--- config.mk ---
export PLATFORM = ihp-sg13g2
export DESIGN_NAME = mem_arbiter
export DESIGN_NICKNAME = d
export VERILOG_FILES = /design/src/rtl/mem_arbiter_pkg.sv /design/src/rtl/mem_arbiter_pick.sv /design/src/rtl/mem_arbiter.sv
export SDC_FILE = /design/constraint.sdc
export NUM_CORES = 1
export LEC_CHECK = 0
export ABC_CLOCK_PERIOD_IN_PS = 800
export BUFFER_PORTS_ARGS = -buffer_cell sg13g2_buf_2
export CAP_MARGIN = 20
export CORE_MARGIN = 22
export CORE_UTILIZATION = 25
export CTS_BUF_LIST = sg13g2_buf_16
export DETAILED_ROUTE_END_ITERATION = 16
export MAX_ROUTING_LAYER = Metal4
export SLEW_MARGIN = 20
export SYNTH_ARGS = -nofsm -noshare
export SYNTH_HDL_FRONTEND = slang
export SYNTH_SLANG_ARGS = --single-unit
--- constraint.sdc ---
create_clock -name clk -period 0.8 [get_ports clk]
set_clock_uncertainty 0.1 [all_clocks]
set_input_delay 0.08 -clock clk [delete_from_list [all_inputs] [get_ports clk]]
set_output_delay 0.08 -clock clk [all_outputs]
set_load 0.05 [all_outputs]
--- src/rtl/mem_arbiter_pkg.sv ---
// rtl/mem_arbiter_pkg.sv - shared types and constants for the two-port memory arbiter
package mem_arbiter_pkg;

  localparam int AW_DEF         = 16;
  localparam int DW_DEF         = 16;
  localparam int ADDR_LIMIT_DEF = 4096;

  localparam logic PORT_CPU = 1'b0;
  localparam logic PORT_DMA = 1'b1;

  typedef enum logic [1:0] {
    IDLE   = 2'd0,
    ACCESS = 2'd1,
    RESP   = 2'd2
  } state_t;

endpackage

--- src/rtl/mem_arbiter_pick.sv ---
// rtl/mem_arbiter_pick.sv - combinational winner selection for mem_arbiter
// MEMARB_RR_EN: ties go to the port that did not win last (round-robin); otherwise port 0 wins.
import mem_arbiter_pkg::*;

module mem_arbiter_pick (
  input  logic [1:0] req,
  input  logic       owner,
  input  logic       last,
  input  logic       lock_q,
  output logic       valid,
  output logic       grant
);

  always_comb begin
    valid = |req;
    grant = PORT_CPU;
    // A held lock only keeps ownership while the owner is still asking.
    if (lock_q && req[owner]) begin
      grant = owner;
    end else if (req == 2'b11) begin
`ifdef MEMARB_RR_EN
      grant = ~last;
`else
      grant = PORT_CPU;
`endif
    end else if (req[1]) begin
      grant = PORT_DMA;
    end
  end

`ifndef MEMARB_RR_EN
  logic unused_last;
  assign unused_last = last;
`endif

endmodule

--- src/rtl/mem_arbiter.sv ---
// rtl/mem_arbiter.sv - shares one async-read word memory between CPU (port 0) and loader/DMA (port 1)
// Build option MEMARB_RR_EN selects round-robin tie breaking inside mem_arbiter_pick.
import mem_arbiter_pkg::*;

module mem_arbiter #(
  parameter int AW         = AW_DEF,
  parameter int DW         = DW_DEF,
  parameter int ADDR_LIMIT = ADDR_LIMIT_DEF
) (
  input  logic          clk,
  input  logic          reset,
  input  logic          req0,
  input  logic          req1,
  input  logic          we0,
  input  logic          we1,
  input  logic          lock0,
  input  logic          lock1,
  input  logic [AW-1:0] addr0,
  input  logic [AW-1:0] addr1,
  input  logic [DW-1:0] wdata0,
  input  logic [DW-1:0] wdata1,
  output logic          ack0,
  output logic          ack1,
  output logic          err,
  output logic [DW-1:0] rdata,
  output logic          busy,
  output logic          owner,
  output logic [AW-1:0] mem_addr,
  output logic [DW-1:0] mem_wdata,
  output logic          mem_rw,
  input  logic [DW-1:0] mem_rdata
);

  localparam logic [AW:0] LIMIT = (AW+1)'(ADDR_LIMIT);

  state_t        state;
  logic          lock_q;
  logic          last_q;
  logic          grant_valid;
  logic          grant;
  logic          cur_we;
  logic          cur_lock;
  logic          in_range;
  logic [1:0]    req_vec;

  assign req_vec   = {req1, req0};
  assign mem_addr  = owner ? addr1 : addr0;
  assign mem_wdata = owner ? wdata1 : wdata0;
  assign cur_we    = owner ? we1 : we0;
  assign cur_lock  = owner ? lock1 : lock0;
  assign in_range  = {1'b0, mem_addr} < LIMIT;
  assign busy      = (state != IDLE);
  // Gated by reset so an access interrupted by reset never commits its write.
  assign mem_rw    = (state == ACCESS) && cur_we && in_range && !reset;

  mem_arbiter_pick u_pick (
    .req    (req_vec),
    .owner  (owner),
    .last   (last_q),
    .lock_q (lock_q),
    .valid  (grant_valid),
    .grant  (grant)
  );

  always_ff @(posedge clk) begin
    if (reset) begin
      state  <= IDLE;
      ack0   <= 1'b0;
      ack1   <= 1'b0;
      err    <= 1'b0;
      rdata  <= '0;
      owner  <= PORT_CPU;
      lock_q <= 1'b0;
      last_q <= PORT_DMA;
    end else begin
      case (state)
        IDLE: begin
          if (lock_q && !req_vec[owner]) lock_q <= 1'b0;
          if (grant_valid) begin
            owner  <= grant;
            last_q <= grant;
            state  <= ACCESS;
          end
        end
        ACCESS: begin
          rdata  <= in_range ? mem_rdata : '0;
          ack0   <= (owner == PORT_CPU);
          ack1   <= (owner == PORT_DMA);
          err    <= !in_range;
          lock_q <= cur_lock;
          state  <= RESP;
        end
        RESP: begin
          ack0  <= 1'b0;
          ack1  <= 1'b0;
          err   <= 1'b0;
          state <= IDLE;
        end
        default: state <= IDLE;
      endcase
    end
  end

  // The granted requester must hold its request and payload from grant through access.
  a_payload_stable: assert property (@(posedge clk) disable iff (reset)
    (state == ACCESS) |->
      (owner ? ($past(req1) && req1 && $past(we1) == we1 && $past(addr1) == addr1 && $past(wdata1) == wdata1)
             : ($past(req0) && req0 && $past(we0) == we0 && $past(addr0) == addr0 && $past(wdata0) == wdata0)));

  a_ack_onehot: assert property (@(posedge clk) !(ack0 && ack1));

endmodule
==> flow_summary.ini, run 1 <==
[floorplanning]
num_rows = 28
num_io_pins = 142
fp.dieW_um = 152
num_tap_cells = 0
die_h_um = 152
start_util = 0.254
fp.coreArea_um2 = 11400
dieArea_um2 = 23000

[global_routing]
grt_pass1_vias = 2007
grt_overflow = 0
grt_max_degree = 9
grt_pass1_wl_um = 15300
antenna_found_initial = 0
track_usage = 0.0858

[worst_setup_path]
crit_buf_inv = 3
worstSetupEndpointType = primary output
crit_family = buffers and inverters
timing.rr.end = owner$_SDFFE_PP0P_
startpoint_type = flop
arrival_ps = 820
critPathMaxFanout = 8
crit_top_cell = buf_8
reg2regPathDepth = 5
critical_path.cell_chain = buf_8 -> buf_16 -> mux2_2 -> buf_8
max_stage_delay_ps = 210
r2r_slack_ps = -130
r2r-start = state[0]$_SDFFE_PP0P_
crit_type = flop to primary output
worst_path_max_delay_cell = dfrbpq_2
required_ps = 620

[cts]
max-clock-path-buffers = 2
cts-root-buf = buf_16
h-tree-depth = 2
clk_latency_ps = 140
numCtsBuffers = 5
tritoncts = built
hold_buffers = 0
path_clk_slew_ps = 20
clock-sinks = 23

[synthesis]
ys_ff_latch = 23
synth.area.mux_share = 0.227
synth_compound_area_frac = 0.0902
synth-main-ff-cell = dfrbpq_1
ys_types = 24
synth_warnings = 1
synthSimpleGateAreaFrac = 0.226
synth-xor-area-share = 0
syn_area_per_cell_um2 = 17.8
synth_cells = 163
netlist_area_um2 = 2900
synth_comb_area_leader = multiplexers
ys_seq_area_frac = 0.389

[timing]
finalMaxSlewViolations = 0
fmax_ghz = 0.996
drv_fanout = 0
worstMarginPinSlew_ps = 170
finalHoldViolCount = 0
relSlewSlack = 0.932
rsz0062_at_grt = true
timing.final.crit_share = 1.26
period_needed_ps = 1000
hold_ws_ps = 29.4
fin_ws_ps = -205
final-setup-viol-count = 57
fin_tns_setup_ps = -8520

[power_and_ir_drop]
max-vdd-ir-drop_v = 0.00862
p_leak_nw = 415
power_density_nw_per_um2 = 726
power_mw = 4.18

[layout]
multi_input_area_um2 = 1650
nets = 457
utilization = 0.506
final_area_um2 = 5760
fill_cells = 646
drive_gt1_frac = 0.584
seq_area_um2 = 1130
area_delta_synth_final_pct = 98.7
final_cell_mix = buf_2 (112), buf_8 (49), mux2_2 (33), nand3b_1 (33)
final_cells = 370
diodes = 0
final_common_cell = buf_2

[min_path]
min_to = rdata[11]$_SDFFE_PP0P_
hp-class = primary input to flop
worst_hold_path.num_cells = 3
hold_start = mem_rdata[11]

[placement]
dp_hpwl_um = 8600
place_ws_ps = -172
placement.io_buffers = 141
dpl.cell_count = 350
place_congestion = 0.800
placed_area_um2 = 4690

[routing]
vias = 1801
wirelength_um = 10600
ant_nets = 0
drtIter0Drc = 49
first_pass_iters = 4
wl_per_cell_um = 28.5
route.detailed.drc = 0
viasPerCell = 4.87

[run]
maxCapViolations = 0

[status]
run_status = finished with violations
violations = negative setup slack
layer usage:
layer	vias to the layer above	routed length, µm	track usage
Metal1	1002	-	-
Metal2	787	5730	0.151
Metal3	12	4610	0.0976
Metal4	0	220	0.00455
Metal5	-	0	-
registers in the layout (all words and copies together), names as in the netlist:
register	count
ack1	1
state	2
lock_q	1
ack0	1
owner	1
rdata	16
err	1
Yosys cell counts (3+ instances only):
library cell	count	area, µm²
a21oi_1	5	45.4
buf_1	5	36.3
buf_2	7	63.5
dfrbpq_1	23	1130
inv_1	3	16.3
mux2_1	34	617
nand2b_1	6	54.4
nand3_1	4	36.3
nand3b_1	33	419
nor2_1	3	21.8
nor2b_1	3	27.2
o21ai_1	20	181
worst register-to-register path, delay by kind of cell, from the launching register on:
family / cells / stage delay, ps
flops: 1 / 180
simple gates: 1 / 150
compound gates: 2 / 210
buf+inv: 2 / 160
worst max-delay path by stage:
stage | endpoint | startpoint | cells past startpoint
2_1_floorplan | mem_addr[10] | owner$_SDFFE_PP0P_ | 3
3_3_place_gp | rdata[11]$_SDFFE_PP0P_ | owner$_SDFFE_PP0P_ | 4
3_5_place_dp | rdata[15]$_SDFFE_PP0P_ | state[0]$_SDFFE_PP0P_ | 4
4_1_cts | mem_addr[11] | owner$_SDFFE_PP0P_ | 4
5_1_grt | mem_addr[10] | owner$_SDFFE_PP0P_ | 4
6_report | mem_addr[10] | owner$_SDFFE_PP0P_ | 4
what timing repair did:
action | 4_1_cts | 5_1_grt
setup buffers | 4 | 10
endpoints found under the setup margin | 57 | 58
resized for setup | 92 | 10
pin swaps | 3 | 8
cloned | 0 | 0
report_power, final:
| group | total (mW) | internal, mW | switching (mW) |
|---|---|---|---|
| Clock | 1.28 | 0.921 | 0.360 |
| Combinational | 1.29 | 0.720 | 0.566 |
| Sequential | 1.61 | 1.60 | 0.0143 |
| Total | 4.18 | 3.24 | 0.941 |
logic make-up after synthesis:
kind of cell	count (synthesis)
buffers and inverters	18
muxes	36
DFF	23
AOI/OAI and AO/OA	28
and+or+nand+nor	57
other	1
cell type report:
cell class | count | share of cell area
sequential | 23 | 0.196
tie | 23 | 0.0290
multi-input combinational | 121 | 0.287
clock inverter | 3 | 0.00284
inverter | 3 | 0.00284
timing repair buffer | 192 | 0.443
clock buffer | 5 | 0.0394
Power figures use the tool's default switching activity.
==> inputs of run 2 (changes only) <==
--- a/config.mk
+++ b/config.mk
@@ -5,7 +5,7 @@
 export SDC_FILE = /design/constraint.sdc
 export NUM_CORES = 1
 export LEC_CHECK = 0
-export ABC_CLOCK_PERIOD_IN_PS = 800
+export ABC_CLOCK_PERIOD_IN_PS = 1150
 export BUFFER_PORTS_ARGS = -buffer_cell sg13g2_buf_2
 export CAP_MARGIN = 20
 export CORE_MARGIN = 22
==> constraint.sdc (replaced) <==
create_clock -name clk -period 1.15 [get_ports clk]
set_clock_uncertainty 0.1 [all_clocks]
set_input_delay 0.115 -clock clk [delete_from_list [all_inputs] [get_ports clk]]
set_output_delay 0.115 -clock clk [all_outputs]
set_load 0.05 [all_outputs]
==> flow_summary.ini, run 2 (synthesis results as in run 1) <==
[status]
run_status = complete, no violations

[global_routing]
metal3_usage = 0.0720
busiest_layer = Metal2
grt_max_degree = 9
grt_overflow = 0
grt_pass1_wl_um = 14500
grt_pass1_vias = 1869
grt_use_metal4 = 0
antenna_found_initial = 0
track_usage = 0.0804
grt_util_metal2 = 0.172

[cts]
h-tree-depth = 2
max-clock-path-buffers = 2
clk_latency_ps = 130
cts-root-buf = buf_16
tritoncts = built
clock-sinks = 23
path_clk_slew_ps = 20
numCtsBuffers = 5

[timing]
final-setup-viol-count = 0
worstMarginPinSlew_ps = 176
rsz0062_at_grt = false
drv_fanout = 0
hold_ws_ps = 61.2
fin_tns_setup_ps = 0
fmax_ghz = 0.911
relSlewSlack = 0.930
period_needed_ps = 1100
finalMaxSlewViolations = 0
timing.final.crit_share = 0.954
finalHoldViolCount = 0

[routing]
wirelength_um = 10000
route.metal3.wl_um = 3410
ant_nets = 0
wl_per_cell_um = 29.0
viasPerCell = 4.94
wl_metal2_um = 6570
route.detailed.drc = 0
first_pass_iters = 4
drtIter0Drc = 72
vias = 1710
dr_wl_metal4_um = 67

[floorplanning]
start_util = 0.254
dieArea_um2 = 23000
fp.coreArea_um2 = 11400
fp.dieW_um = 152
num_tap_cells = 0
die_h_um = 152
num_rows = 28
num_io_pins = 142

[worst_setup_path]
crit_type = flop to primary output
worstSetupEndpointType = primary output
arrival_ps = 880
crit_end = mem_wdata[6]
r2r_slack_ps = 150
critPathMaxFanout = 8
r2r-start = state[0]$_SDFFE_PP0P_
timing.rr.end = rdata[1]$_SDFFE_PP0P_
required_ps = 940
reg2regPathDepth = 5
critPathLaunch = owner$_SDFFE_PP0P_
startpoint_type = flop

[layout]
drive_gt1_frac = 0.471
largest_registers = rdata: 16 flops, state: 2 flops
area_delta_synth_final_pct = 61.9
final_cell_mix = buf_2 (142), mux2_1 (34), nand3b_1 (33)
nets = 433
multi_input_area_um2 = 1570
fill_cells = 750
regMostFlops = rdata
seq_area_um2 = 1130
largest_register_ffs = 16
utilization = 0.412
diodes = 0
final_common_cell = buf_2

[power_and_ir_drop]
p_int_mw = 2.03
seqPwrFrac = 0.425
swShare = 0.231
p_sw_mw = 0.609
power_mw = 2.64
p_leak_nw = 443
pwr-share-clk = 0.339
max-vdd-ir-drop_v = 0.00474
pwr-share-comb = 0.236
power_density_nw_per_um2 = 562

[min_path]
hp-class = primary input to flop

[placement]
place_congestion = 0.691
dp_hpwl_um = 8790
placement.io_buffers = 141

[run]
maxCapViolations = 0
## run 2: changes by cell type in the layout (fill, tap and decap cells not counted), moves of 3 or more
cell,change
buf_1,-7
buf_8,-48
mux2_1,+31
buf_2,+30
buf_4,+4
buf_16,-3
mux2_2,-31
## run 2: power by group through the flow
stage | logic [mW] | registers (mW) | clock network (mW)
3_5_place_dp | 0.614 | 1.13 | 0
6_report | 0.622 | 1.12 | 0.893
3_3_place_gp | 0.608 | 1.13 | 0
4_1_cts | 0.616 | 1.12 | 0.911
2_1_floorplan | 0.362 | 1.15 | 0
5_1_grt | 0.660 | 1.12 | 0.943
## run 2: critical path, stage by stage, from the launching register on
cell and delay [ps]:
dfrbpq_2 200, buf_4 130, buf_2 110, mux2_1 160, buf_2 140
## run 2: per-stage QoR
step	cell area (µm²)	worst slack, ps	cells
finish	4690	52.6	346
floorplan	3060	32.4	185
global route	4690	3.49	346
CTS	4640	13.2	346
global placement	4400	116	338
detailed placement	4400	93.2	338
## run 2: worst min path at each step
stage,cells after the start,to,startpoint
6_report,3,rdata[4]$_SDFFE_PP0P_,mem_rdata[4]
5_1_grt,3,rdata[4]$_SDFFE_PP0P_,mem_rdata[4]
4_1_cts,3,rdata[9]$_SDFFE_PP0P_,mem_rdata[9]
3_5_place_dp,2,rdata[11]$_SDFFE_PP0P_,rdata[11]$_SDFFE_PP0P_
3_3_place_gp,2,rdata[3]$_SDFFE_PP0P_,rdata[3]$_SDFFE_PP0P_
2_1_floorplan,2,state[0]$_SDFFE_PP0P_,req0
## run 2: cell type report
class,count,share of cell area
clock buffers,5,0.0484
tie cells,23,0.0356
clock inverters,3,0.00348
inverters,3,0.00348
flip-flops and latches,23,0.241
repair buffers,168,0.332
multi-input cells,121,0.336
## run 2: metal layers
metal / vias up / share of wire
Metal5: - / 0
Metal3: 14 / 0.34
Metal4: 0 / 0.0067
Metal1: 952 / -
Metal2: 744 / 0.65
## run 2: repair_timing
item / 4_1_cts / 5_1_grt
setup buffers: 0 / 0
hold buffers: 0 / 0
gates resized for setup: 1 / 10
setup endpoints to repair: 4 / 17
endpoints found under the hold margin: 0 / 0
==> inputs of run 3 (changes only) <==
--- a/config.mk
+++ b/config.mk
@@ -16,4 +16,5 @@
 export SLEW_MARGIN = 20
 export SYNTH_ARGS = -nofsm -noshare
 export SYNTH_HDL_FRONTEND = slang
+export SYNTH_HIERARCHICAL = 1
 export SYNTH_SLANG_ARGS = --single-unit
==> flow_summary.ini, run 3 <==
[power_and_ir_drop]
p_leak_nw = 409
power_density_nw_per_um2 = 567
power_mw = 2.57
max-vdd-ir-drop_v = 0.00370

[synthesis]
syn_area_per_cell_um2 = 17.2
synth_cells = 158
netlist_area_um2 = 2730
synth_warnings = 4

[routing]
wirelength_um = 9440
wl_per_cell_um = 27.8
ant_nets = 0
route.detailed.drc = 0
drtIter0Drc = 97
first_pass_iters = 4
viasPerCell = 4.94
vias = 1680

[worst_setup_path]
critPathLaunch = owner$_SDFFE_PP0P_
crit_buf_inv = 3
timing.rr.end = rdata[0]$_SDFFE_PP0P_
r2r_slack_ps = 120
worstSetupEndpointType = primary output
reg2regPathDepth = 5
worst_path_max_delay_cell = dfrbpq_2
critPathMaxFanout = 7
required_ps = 940
r2r-start = state[0]$_SDFFE_PP0P_
cp_num_cells = 4
arrival_ps = 890
startpoint_type = flop
crit_family = buffers and inverters
crit_type = flop to primary output
max_stage_delay_ps = 230
crit_end = mem_addr[0]
critical_path.cell_chain = buf_8 -> buf_4 -> mux2_1 -> buf_2

[placement]
dp_hpwl_um = 8320
placement.io_buffers = 141
placed_area_um2 = 4190
place_congestion = 0.687

[layout]
diodes = 0
final_area_um2 = 4530
multi_input_area_um2 = 1400
final_cell_mix = buf_2 (134), nand3_1 (36), mux2_1 (33)
regMostFlops = rdata
area_delta_synth_final_pct = 66.3
final_common_cell = buf_2
seq_area_um2 = 1130
fill_cells = 680
drive_gt1_frac = 0.476
nets = 427
largest_registers = rdata: 16 flops, state: 2 flops
largest_register_ffs = 16

[cts]
tritoncts = built
cts-root-buf = buf_16
path_clk_slew_ps = 20
cts_setup_buffers = 0
clock-sinks = 23
h-tree-depth = 2
max-clock-path-buffers = 2
clk_latency_ps = 130
hold_buffers = 0
numCtsBuffers = 5

[timing]
timing.final.crit_share = 0.962
finalMaxSlewViolations = 0
relSlewSlack = 0.898
worstMarginPinSlew_ps = 255
drv_fanout = 0
period_needed_ps = 1110
fmax_ghz = 0.904
finalHoldViolCount = 0
fin_tns_setup_ps = 0
rsz0062_at_grt = false
final-setup-viol-count = 0

[global_routing]
track_usage = 0.0785
grt_pass1_vias = 1793
grt_max_degree = 9
grt_pass1_wl_um = 13200
antenna_found_initial = 0
grt_overflow = 0

[floorplanning]
num_rows = 27
fp.dieW_um = 148
die_h_um = 148
num_io_pins = 142
fp.coreArea_um2 = 10600
num_tap_cells = 0
start_util = 0.256
dieArea_um2 = 22000

[status]
run_status = complete, no violations

[run]
maxCapViolations = 0

[min_path]
hp-class = primary input to flop
[run 3: cell count changes in the layout (fill, tap and decap cells not counted), sizes merged, moves of 2 or more]
cell	previous run	this run
nand3b	33	0
buf	173	169
nand3	4	36
inv	6	9
nand2b	6	2
nand2	0	5
nor2b	3	1
[run 3: report_power, final]
group,switching [mW],internal (mW)
logic,0.323,0.239
clock network,0.246,0.640
registers,0.00893,1.11
total,0.579,1.99
[run 3: worst min-delay path by stage]
stage / startpoint / end / slack, ps / cells after the start
floorplan: reset / owner$_SDFFE_PP0P_ / 70 / 1
global placement: rdata[0]$_SDFFE_PP0P_ / rdata[0]$_SDFFE_PP0P_ / 170 / 2
detailed placement: rdata[9]$_SDFFE_PP0P_ / rdata[9]$_SDFFE_PP0P_ / 180 / 2
CTS: reset / ack0$_SDFFE_PP0P_ / 50 / 2
global route: mem_rdata[13] / rdata[13]$_SDFFE_PP0P_ / 50 / 3
finish: reset / owner$_SDFFE_PP0P_ / 50 / 2
[run 3: area by class of cell]
class	instances	area share
Clock buffer	5	0.0500
Clock inverter	3	0.00360
Inverter	6	0.00761
Multi-Input combinational cell	116	0.308
Sequential cell	23	0.249
Tie cell	23	0.0368
Timing Repair Buffer	164	0.345
[run 3: layer usage]
layer / up-vias / share of wire / global-route usage / wire length [µm]
Metal1: 924 / - / - / -
Metal3: 16 / 0.35 / 0.0729 / 3330
Metal4: 0 / 0.012 / 0 / 113
Metal2: 740 / 0.64 / 0.164 / 6000
Metal5: - / 0 / - / 0
[run 3: through the flow]
| stage | utilization | hold WS [ps] | setup WS [ps] | cells |
|---|---|---|---|---|
| floorplan | - | 67.7 | 34.6 | 180 |
| global placement | 0.394 | 174 | 88.0 | 332 |
| detailed placement | 0.394 | 179 | 67.6 | 332 |
| CTS | 0.420 | 46.5 | 17.1 | 340 |
| global route | 0.426 | 50.9 | 2.03 | 340 |
| finish | 0.426 | 48.4 | 43.3 | 340 |
[run 3: worst register-to-register path, stage by stage (launching register included)]
cell and delay [ps]:
dfrbpq_1 180, buf_1 130, nand2b_1 200, buf_2 170
nand3_1 60, o21ai_1 50
[run 3: timing repair]
item	4_1_cts	5_1_grt
pin swaps	0	0
setup endpoints to repair	19	10
resized for setup	7	12
